`src/rtl/array_row_serializer.sv`:
```
// array_row_serializer
//   Captures one ROWS x COLS array of BIT_WIDTH-bit elements into a local
//   buffer and emits it one row per accepted beat. A new array may be
//   captured on the same edge that the last row transfers, so back-to-back
//   arrays stream with no bubble.
//
//   FSM states:
//     state | meaning
//     IDLE  | no array held; in_ready=1, out_valid=0
//     SEND  | array held; row row_idx presented on out_row
//
// Ports:
//   clk          rising-edge clock
//   rst          asynchronous, active-high reset
//   in_valid     in_array holds a valid array
//   in_ready     block accepts an array this cycle
//   in_array     array to capture, in_array[r][c]
//   out_valid    out_row is valid
//   out_ready    consumer accepts the row
//   out_row      current row, out_row[c] = buffer[row_idx][c]
//   out_row_idx  index of the row on out_row
//   out_last     out_row is row ROWS-1
//   busy         array held, not fully drained
module array_row_serializer #(
    parameter int BIT_WIDTH = 4,
    parameter int ROWS      = 8,
    parameter int COLS      = 8,
    localparam int ROW_IDX_W = (ROWS > 1) ? $clog2(ROWS) : 1
) (
    input  logic                 clk,
    input  logic                 rst,
    input  logic                 in_valid,
    output logic                 in_ready,
    input  logic [BIT_WIDTH-1:0] in_array [ROWS-1:0][COLS-1:0],
    output logic                 out_valid,
    input  logic                 out_ready,
    output logic [BIT_WIDTH-1:0] out_row [COLS-1:0],
    output logic [ROW_IDX_W-1:0] out_row_idx,
    output logic                 out_last,
    output logic                 busy
);

    localparam logic [0:0] ST_IDLE = 1'b0;
    localparam logic [0:0] ST_SEND = 1'b1;

    localparam logic [ROW_IDX_W-1:0] LAST_ROW = ROW_IDX_W'(ROWS - 1);

    logic [0:0]           state;
    logic [ROW_IDX_W-1:0] row_idx;
    logic [BIT_WIDTH-1:0] buffer [ROWS-1:0][COLS-1:0];

    logic in_send;
    logic is_last;
    logic beat;
    logic capture;

    assign in_send = (state == ST_SEND);
    assign is_last = (row_idx == LAST_ROW);
    assign beat    = in_send && out_ready;

    // A new array is only admitted when the buffer is empty or is being
    // emptied by the last-row transfer this very cycle.
    assign in_ready = !rst && (!in_send || (is_last && out_ready));
    assign capture  = in_valid && in_ready;

    always_ff @(posedge clk or posedge rst) begin
        if (rst) begin
            state   <= ST_IDLE;
            row_idx <= '0;
            for (int r = 0; r < ROWS; r++) begin
                for (int c = 0; c < COLS; c++) begin
                    buffer[r][c] <= '0;
                end
            end
        end else begin
            if (capture) begin
                buffer  <= in_array;
                row_idx <= '0;
                state   <= ST_SEND;
            end else if (beat) begin
                if (is_last) begin
                    row_idx <= '0;
                    state   <= ST_IDLE;
                end else begin
                    row_idx <= row_idx + 1'b1;
                end
            end
        end
    end

    assign out_valid   = in_send;
    assign busy        = in_send;
    assign out_last    = in_send && is_last;
    assign out_row_idx = row_idx;

    always_comb begin
        for (int c = 0; c < COLS; c++) begin
            out_row[c] = buffer[row_idx][c];
        end
    end

endmodule

```
`config.mk`:
```
export PLATFORM = asap7
export DESIGN_NAME = array_row_serializer
export DESIGN_NICKNAME = d
export VERILOG_FILES = /design/src/rtl/array_row_serializer.sv
export SDC_FILE = /design/constraint.sdc
export NUM_CORES = 1
export LEC_CHECK = 0
export ABC_AREA = 1
export BUFFER_PORTS_ARGS = -buffer_cell BUFx2_ASAP7_75t_R
export CAP_MARGIN = 15
export CORE_ASPECT_RATIO = 0.7
export CORE_MARGIN = 1
export CORE_UTILIZATION = 40
export CORNER = TC
export DETAILED_ROUTE_END_ITERATION = 7
export SYNTH_ARGS = -nofsm -noshare
export SYNTH_HDL_FRONTEND = slang
export SYNTH_SLANG_ARGS = --single-unit
```
`constraint.sdc`:
```
# times in ps, capacitances in fF
create_clock -name clk -period 2240 [get_ports clk]
set_input_delay 112 -clock clk [delete_from_list [all_inputs] [get_ports clk]]
set_output_delay 112 -clock clk [all_outputs]
set_load 1 [all_outputs]
```
**Word level (Yosys, flattened, before mapping)**

Cells that the tools add are included.

- Register bits after elaboration: 260
- Bits in latches: 0
- RAM bits: 0
- ROM bits: 0
- Output and inout port bits: 39
- Logic and storage cells: 88
- Memories kept: 0

- Add/sub/neg operators: 1
- Multipliers: 0
- Divide/modulo/power cells: 0
- Order comparisons: 1
- Eq/ne operators: 1
- Shifts and indexed selects: 0
- Mux-type cells: 8
- Bitwise operators: 0
- Reduce and logical (&&, ||, !) cells: 11

Operator list:

| operator | count |
|---|---|
| 32-bit binary-select mux with 3-bit select | 1 |
| 32-bit 2-to-1 mux | 1 |
| 3-bit 2-to-1 mux | 3 |
| 1-bit logical AND | 5 |
| 3-bit by 4-bit < comparator with 1-bit output, second input constant | 1 |
| 2-bit nonzero test | 2 |
| 3-bit by 1-bit adder with 3-bit output, second input constant | 1 |
| 3-bit equality test, second input constant | 1 |
| 1-bit 2-to-1 mux | 3 |
| 1-bit zero test | 2 |
| 2-bit AND reduction | 1 |
| 1-bit logical OR | 1 |

**Depth between registers and ports, before layout**

Gate-level depths: netlist (run 1).

- Depth in word-level cells: 7
- Depth in mapped cells: 9
- Gate-level depth less buffers: 6

**Worst setup path before layout (run 1)**

Ideal clock, no wire load.

- Path kind: input -> register
- Start: input port rst
- End: register buffer[219] (netlist bit)
- Arrival time: 1114.5 ps
- Path slack: 1116.8 ps
- Cell stages on the path: 6
- Path buffers: 2
- Path through: INVx1 -> NAND2x2 -> BUFx6f -> BUFx6f -> OAI21x1 -> NAND2x1

- Word-level cells in the longest chain between the ends: 3

RTL lines:

| what | RTL line | RTL |
|---|---|---|
| start: declaration | 31 | `input logic rst,` |
| 1-bit zero test (no line) | -- |  |
| 1-bit logical AND | 63 | `assign in_ready = !rst && (!in_send \|\| (is_last && out_ready));` |
| 1-bit logical AND | 64 | `assign capture = in_valid && in_ready;` |
| end signal: assignment | 77 | `buffer <= in_array;` |
| end: declaration | 50 | `logic [BIT_WIDTH-1:0] buffer [ROWS-1:0][COLS-1:0];` |

No other way between the ends.
A chain may end at the register's enable or synchronous reset.

==> results of run 1 <==
-- metrics by stage --
stage,worst slack (ps),power (mW),util
after floorplan,1117,0.649,-
after global placement,1586,0.713,0.443
after detailed placement,1574,0.717,0.443
after CTS,1532,0.821,0.453
after global routing,1493,0.853,0.453
final,1517,0.819,0.453
-- cells in the final DEF, fill, tap and decap left out --
cell	Yosys	layout
BUFx6f	8	4
OA21x2	256	256
NOR2x1	7	7
XOR2x2	3	3
AOI21x1	1	1
INVx3	0	4
INVx6	1	2
INVx1	262	258
BUFx10	0	3
BUFx3	34	19
BUFx8	0	5
TIEHIx1	1	260
NAND2x2	2	2
DFFASRHQNx1	260	260
INVx4	0	5
NAND2x1	290	290
BUFx24	0	1
OAI21x1	322	322
INVx2	0	1
BUFx16f	0	14
BUFx2	91	299
NAND3x1	257	257
-- cell type report --
type                    count  share of cell area
flip-flops and latches    260               0.340
clock buffers              21              0.0191
tie cells                 260              0.0392
repair buffers            324              0.0859
well taps                 196              0.0197
inverters                 263              0.0404
multi-input cells        1138               0.454
clock inverters             7             0.00201
-- power groups by stage --
stage | Clock [mW] | Sequential [mW] | Combinational (mW)
final | 0.105 | 0.240 | 0.473
after global routing | 0.111 | 0.243 | 0.499
after CTS | 0.107 | 0.241 | 0.474
after detailed placement | 0 | 0.244 | 0.473
after global placement | 0 | 0.244 | 0.469
after floorplan | 0 | 0.244 | 0.405
-- flip-flops by register name, indices dropped and copies added, names as in the netlist --
name / cells
buffer: 256
busy: 1
out_row_idx: 3
-- logic make-up after synthesis --
family	Yosys count	synth area share
AO/OA/AOI/OAI	579	0.246
XOR/XNOR	3	0.00185
buffers and inverters	427	0.112
flip-flops	260	0.380
other	1	0.000169
AND/OR/NAND/NOR	556	0.260
-- layer usage --
layer / vias to the layer above / GRT usage / share of wire
M7: - / 0 / 0
M6: 0 / 0 / 0
M5: 0 / 0.0209 / 0.036
M4: 222 / 0.0356 / 0.11
M3: 1093 / 0.196 / 0.46
M2: 9993 / 0.256 / 0.39
M1: 6508 / - / -
-- critical path: cells and delay by family (launching register included) --
kind                   cells  cell delay [ps]
buffers and inverters      4              282
DFF                        1               61
AOI/OAI and AO/OA          3               90
and+or+nand+nor            1               28
-- worst max-delay path by stage --
| stage | from | slack [ps] | end |
|---|---|---|---|
| floorplan | rst | 1117 | buffer[219] |
| global placement | out_row_idx[2] | 1586 | buffer[133] |
| detailed placement | out_row_idx[2] | 1574 | buffer[136] |
| CTS | out_row_idx[0] | 1532 | out_row[5] |
| global route | out_row_idx[0] | 1493 | out_row[4] |
| finish | out_row_idx[0] | 1517 | out_row[4] |
==> metrics.yaml, run 1 <==
critical_path_class: "flop to output port"
yosysTopAreaCellShare: 0.380
timing.final.crit_share: 0.323
synth_seq_cells: 260
critical_path_required_ps: 2128
min_from: "rst"
route.final.wire_length_um: 6610
p_per_area_nw_per_um2: 2820
switching_share: 0.436
cts_tree: "done"
p_leak_nw: 180
fin_crit_ps: 723
clock.fmax_mhz: 1380
die_w_um: 32.4
post-route-cell-area_um2: 290
critPathMaxStageDelay_ps: 98
skew_ps: 8.08
overflow: 0
rr_worst_depth: 9
cts-root-buf: "BUFx8"
path_max_fanout: 73
relSlewSlack: -0.0665
place_congestion: 0.631
whs_ps: 42.0
min_to: "busy"
yosys_warnings: 1
multi_input_area_um2: 132
dpl.hpwl_um: 4610
min_path_cells: 2
num_antenna_cells: 0
route.m4.wl_um: 736
cp_slowest_cell: "BUFx3"
fin_cells: 2469
cts_made_buffers: 16
drive_gt1_frac: 0.272
reg2reg_slack_ps: 1545
final_antenna_net_count: 0
cts.clk_slew.worst_paths_ps: 17
grt_pass1_wl_um: 9680
grt_max_degree: 140
r2r_start: "out_row_idx[2]"
max_cap_viol_count: 0
p_int_mw: 0.462
synthTopCellsByCount: "OAI21x1 (322), NAND2x1 (290), INVx1 (262), DFFASRHQNx1 (260), NAND3x1 (257)"
synth.most_common_cell: "OAI21x1"
min_path_type: "primary input to flop"
start_kind: "flop"
core_area_um2: 640
syn_avg_cell_area_um2: 0.142
die-area_um2: 756
cts-resized-gates: 0
synth_area_leaders: "DFFASRHQNx1 (38%), NAND3x1 (16%), OAI21x1 (14%)"
setup_tns_ps: 0
syn-cell-area_um2: 260
end_kind: "output port"
dp.cells: 2440
vias_per_cell: 7.22
die_h_um: 23.3
crit_chain: "BUFx3, INVx4, BUFx3, OA21x2, OA21x2, OAI21x1, NAND2x1, BUFx2"
wl_per_cell_um: 2.68
ys.flop_type: "DFFASRHQNx1"
outcome: "finished with violations"
rsz0062_at_grt: "false"
drc: 0
grt_pass1_vias: 16300
power_frac_comb: 0.578
port_buffers: 298
synthCells: 1826
cts_sinks: 260
first_pass_iters: 6
synth.distinct_cells: 19
seq_area_um2: 98.6
post-synth-top-area-cell: "DFFASRHQNx1"
fillerInstances: 3364
dpl_cell_area_um2: 284
drt-initial-drc-count: 365
grt_usage: 0.103
route.m3.wl_um: 3050
syn_to_final_growth_pct: 11.8
pwr-share-seq: 0.293
htreeDepth: 1
drv_slew: 24
synthArstFlopShare: 1.00
violations: "slew limit"
timing.rr.end: "buffer[197]"
nets: 2523
ios: 299
p_sw_mw: 0.357
setup_violations: 0
worst_pin_slew_ps: 341
clockPowerShare: 0.129
finalHoldViolCount: 0
ys_seq_area_frac: 0.380
postCtsSetupBuffers: 0
drt-m2-wl_um: 2590
rows: 78
holdBufCountCts: 0
ir_worst_vdd_mv: 0.865
insertion_delay_ps: 87
arrival_ps: 611
start_util: 0.405
routed-via-count: 17800
clockBufferDepth: 3
Note: power is estimated with default switching activity, not from simulation.
==> run 2: changes to the inputs <==
- clock period: 2240 -> 730 ps (I/O delays scaled with it)
==> run 2 against run 1 <==
The run ends with hold timing unresolved. Register-to-register slack got worse by 1300 ps. Non-clock buffer count increased by 516. Setup slack got worse by 1400 ps. Global-route usage increased by 0.84 points. Via count increased by 12%. Core utilization increased by 6.1 points. Clock skew about the same. Clock-buffer cell count increased by 4. Largest cell class unchanged. Largest power group unchanged. Highest routed layer unchanged.
==> metrics.yaml, run 2 (synthesized netlist as in run 1, its figures left out) <==
outcome: "finished with violations"
violations: "hold timing"
timing.final.crit_share: 0.775
rows: 78
relSlewSlack: 0.116
num_antenna_cells: 0
setup_tns_ps: 0
min_path_type: "primary input to flop"
route.final.wire_length_um: 7110
fillerInstances: 3349
htreeDepth: 1
whs_ps: -0.728
dpl.hpwl_um: 4860
critPathLaunch: "out_row_idx[0]"
critical_path_buf_inv_count: 3
p_per_area_nw_per_um2: 7790
final_common_cell: "BUFx2"
ios: 299
final_antenna_net_count: 0
cts_made_buffers: 16
place_ws_ps: 254
path_delay_family: "buffers and inverters"
end_kind: "output port"
clock.fmax_mhz: 1770
die-area_um2: 756
largest_reg_flops: 256
start_util: 0.405
first_pass_iters: 4
core_area_um2: 640
clockBufferDepth: 3
dp.cells: 2444
vias_per_cell: 6.71
worst_pin_slew_ps: 283
rsz0062_at_grt: "false"
syn_to_final_growth_pct: 26.8
grt_pass1_wl_um: 10500
port_buffers: 298
dpl_cell_area_um2: 285
drive_gt1_frac: 0.406
place_congestion: 0.569
path_max_fanout: 58
grt_max_degree: 136
arrival_ps: 529
drv_slew: 0
postCtsSetupBuffers: 0
critical_path_required_ps: 694
r2r_start: "out_row_idx[0]"
nets: 3039
max_cap_viol_count: 0
die_w_um: 32.4
seq_area_um2: 98.6
cts_sinks: 260
cts.clk_slew.worst_paths_ps: 17
cts_tree: "done"
p_leak_nw: 218
largest-register: "buffer"
fin_cells: 2983
die_h_um: 23.3
skew_ps: 8.12
critical_path_class: "flop to output port"
finalHoldViolCount: 1
setup_violations: 0
min_from: "in_array[1]"
layout_common_cells: "BUFx2 (811), OAI21x1 (322), NAND2x1 (290), DFFASRHQNx1 (260), TIEHIx1 (260)"
fin_crit_ps: 566
drc: 0
fin_util: 0.514
overflow: 0
cts-root-buf: "BUFx8"
critPathMaxStageDelay_ps: 76
worst_slack_ps: 164
cp_slowest_cell: "DFFASRHQNx1"
grt_pass1_vias: 18400
crit_chain: "BUFx3, NOR2x1, NAND3x1, AOI21x1, BUFx6f, BUFx2"
grt_usage: 0.112
wl_per_cell_um: 2.38
routed-via-count: 20000
start_kind: "flop"
insertion_delay_ps: 87
totalPowerFinal_mw: 2.57
post-route-cell-area_um2: 329
drt-initial-drc-count: 389
ir_worst_vdd_mv: 3.55
multi_input_area_um2: 132
run 2: tightest hold or removal path, stage by stage:
cell,delay (ps)
BUFx2,15
BUFx2,18
NAND3x1,20
NAND2x1,11
run 2: worst paths after layout:
check | slack (ps) | cells after the start | endpoint
max reg2reg | 244 | 8 | buffer[67]
max in group asynchronous | 418 | 6 | buffer[254]
min in group asynchronous | 7 | 4 | busy
min reg2reg | 64 | 3 | buffer[142]
max | 164 | 6 | in_ready
min | -0.7 | 4 | buffer[1]
run 2: final cells by class:
class                   count  share of cell area
clock buffers              25              0.0188
clock inverters             1            0.000221
inverters                 263              0.0358
multi-input cells        1138               0.400
flip-flops and latches    260               0.299
well taps                 196              0.0174
tie cells                 260              0.0346
repair buffers            840               0.193
run 2: per-layer routing:
layer / share of wire / global-route usage / up-vias / wire [µm]
M5: 0.031 / 0.0187 / 0 / 220
M2: 0.40 / 0.276 / 11200 / 2830
M6: 0 / 0 / 0 / 0
M3: 0.47 / 0.221 / 1119 / 3360
M7: 0 / 0 / - / 0
M4: 0.099 / 0.0323 / 207 / 703
M1: - / - / 7538 / -
run 2: where the power goes:
group	leakage [nW]	total [mW]	internal (mW)	switching, mW
clock	9.56	0.329	0.176	0.152
combinational	165	1.49	0.606	0.887
sequential	43.7	0.744	0.683	0.0611
total	218	2.57	1.47	1.10
run 2: timing repair:
action                     in CTS  in global routing
resized for setup               0                  0
setup endpoints to repair       0                  0
hold buffers                  495                 16
hold endpoints to repair      331                 51
==> run 3: changes to the inputs <==
- clock period: 730 -> 546 ps (I/O delays scaled with it)
==> run 3 against run 2 <==
The flow finishes with violations (slew limit). Cell area rose by 4.2%. Sequential power is 33% higher. Register-to-register slack worse by 140 ps. Clock power is 34% higher. Sequential share of layout area shrank 1.2 points. Power grew 35%. Largest power group unchanged.
==> metrics.yaml, run 3 (synthesized netlist as in run 1, its figures left out) <==
arrival_ps: 458
overflow: 0
largest-register: "buffer"
vias_per_cell: 6.63
die_h_um: 23.3
postCtsSetupBuffers: 0
core_area_um2: 640
htreeDepth: 1
fin_crit_ps: 485
grt.m3_usage: 0.220
drc: 0
num_antenna_cells: 0
cp_slowest_cell: "DFFASRHQNx1"
switching_share: 0.430
insertion_delay_ps: 86
min_path_type: "primary input to flop"
power_frac_comb: 0.587
critPathMaxStageDelay_ps: 98
use_m2: 0.273
route.final.wire_length_um: 7200
setup_tns_ps: 0
critical_path_class: "flop to output port"
start_util: 0.405
grt_max_degree: 170
routed-via-count: 21000
cts-resized-gates: 0
crit_chain: "INVx4, BUFx6f, OA21x2, OA21x2, OAI21x1, NAND2x1, BUFx2"
cts-root-buf: "BUFx8"
p_sw_mw: 1.49
grt_pass1_wl_um: 10500
wl_per_cell_um: 2.27
critical_path_buf_inv_count: 3
nets: 3222
totalPowerFinal_mw: 3.47
ios: 299
die_w_um: 32.4
rows: 78
final_antenna_net_count: 0
grt_pass1_vias: 18600
drt-initial-drc-count: 324
die-area_um2: 756
busiest_layer: "M2"
path_max_fanout: 61
critical_path_required_ps: 519
clockPowerShare: 0.127
clockBufferDepth: 3
ir_worst_vdd_mv: 4.76
violations: "slew limit"
layout_common_cells: "BUFx2 (983), OAI21x1 (322), NAND2x1 (290), DFFASRHQNx1 (260), TIEHIx1 (260)"
path_delay_family: "buffers and inverters"
cts_made_buffers: 17
port_buffers: 298
cp_common_cell: "OA21x2"
drv_slew: 21
finalHoldViolCount: 0
cts_sinks: 260
p_int_mw: 1.98
fillerInstances: 3338
grt_usage: 0.111
rsz0062_at_grt: "false"
syn_to_final_growth_pct: 32.2
end_kind: "output port"
start_kind: "flop"
p_per_area_nw_per_um2: 10100
relSlewSlack: -0.0492
worst_pin_slew_ps: 336
final_common_cell: "BUFx2"
skew_ps: 7.10
cts_tree: "done"
timing.final.crit_share: 0.889
max_cap_viol_count: 0
holdBufCountCts: 497
p_leak_nw: 243
clock.fmax_mhz: 2060
dpl.hpwl_um: 4880
pwr-share-seq: 0.286
outcome: "finished with violations"
place_congestion: 0.563
fin_util: 0.536
cts.clk_slew.worst_paths_ps: 16
setup_violations: 0
drive_gt1_frac: 0.443
first_pass_iters: 6
use_m4: 0.0310
largest_reg_flops: 256
==> run 3: changes by cell type in the layout (fill, tap and decap cells not counted) <==
cell,delta
BUFx2,+172
BUFx24,+1
CKINVDCx10,+1
BUFx8,-2
INVx3,+5
BUFx6f,-3
BUFx3,+10
BUFx10,+1
==> run 3: metal layers <==
layer	routed length [µm]	share of wire
M7	0	0
M6	0	0
M5	214	0.030
M4	706	0.098
M3	3470	0.48
M2	2810	0.39
==> run 3: path summary, 6_finish.rpt <==
path / from / to / slack, ps / cells after the start
max: out_row_idx[0] / out_row[8] / 61 / 7
min reg2reg: buffer[247] / buffer[247] / 64 / 3
min in group asynchronous: rst / buffer[99] / 9 / 4
max reg2reg: out_row_idx[0] / buffer[207] / 106 / 8
max in group asynchronous: rst / buffer[136] / 316 / 7
min: in_array[153] / buffer[153] / 2 / 5
==> run 3: per-stage QoR <==
step / instance area [µm²] / setup slack, ps / hold WS [ps] / cells
2_1_floorplan: 271 / 83.1 / 23.7 / 2085
3_3_place_gp: 286 / 142 / 56.6 / 2453
3_5_place_dp: 286 / 135 / 56.6 / 2453
4_1_cts: 329 / 65.7 / -33.7 / 2979
5_1_grt: 343 / 45.7 / -0.0878 / 3168
6_report: 343 / 60.8 / 2.46 / 3168
==> run 3: power groups by stage <==
| stage | clock network [mW] | logic, mW | registers, mW |
|---|---|---|---|
| final | 0.442 | 2.04 | 0.992 |
| after global routing | 0.464 | 2.15 | 1.00 |
| after CTS | 0.448 | 2.02 | 0.993 |
| after detailed placement | 0 | 1.95 | 1.01 |
| after global placement | 0 | 1.93 | 1.00 |
| after floorplan | 0 | 1.66 | 0.996 |
==> run 3: layout make-up <==
type / instances / area [µm²] / area share
multi-input combinational: 1138 / 132 / 0.384
sequential: 260 / 98.6 / 0.287
timing repair buffer: 1022 / 77.3 / 0.225
inverter: 263 / 11.8 / 0.0343
tie: 260 / 11.4 / 0.0331
clock buffer: 22 / 5.77 / 0.0168
tap: 196 / 5.72 / 0.0167
clock inverter: 7 / 0.787 / 0.00229
==> run 3: worst min-delay path, delay by kind of cell <==
kind	cells	cell delay, ps
buf+inv	3	50
simple gates	2	26
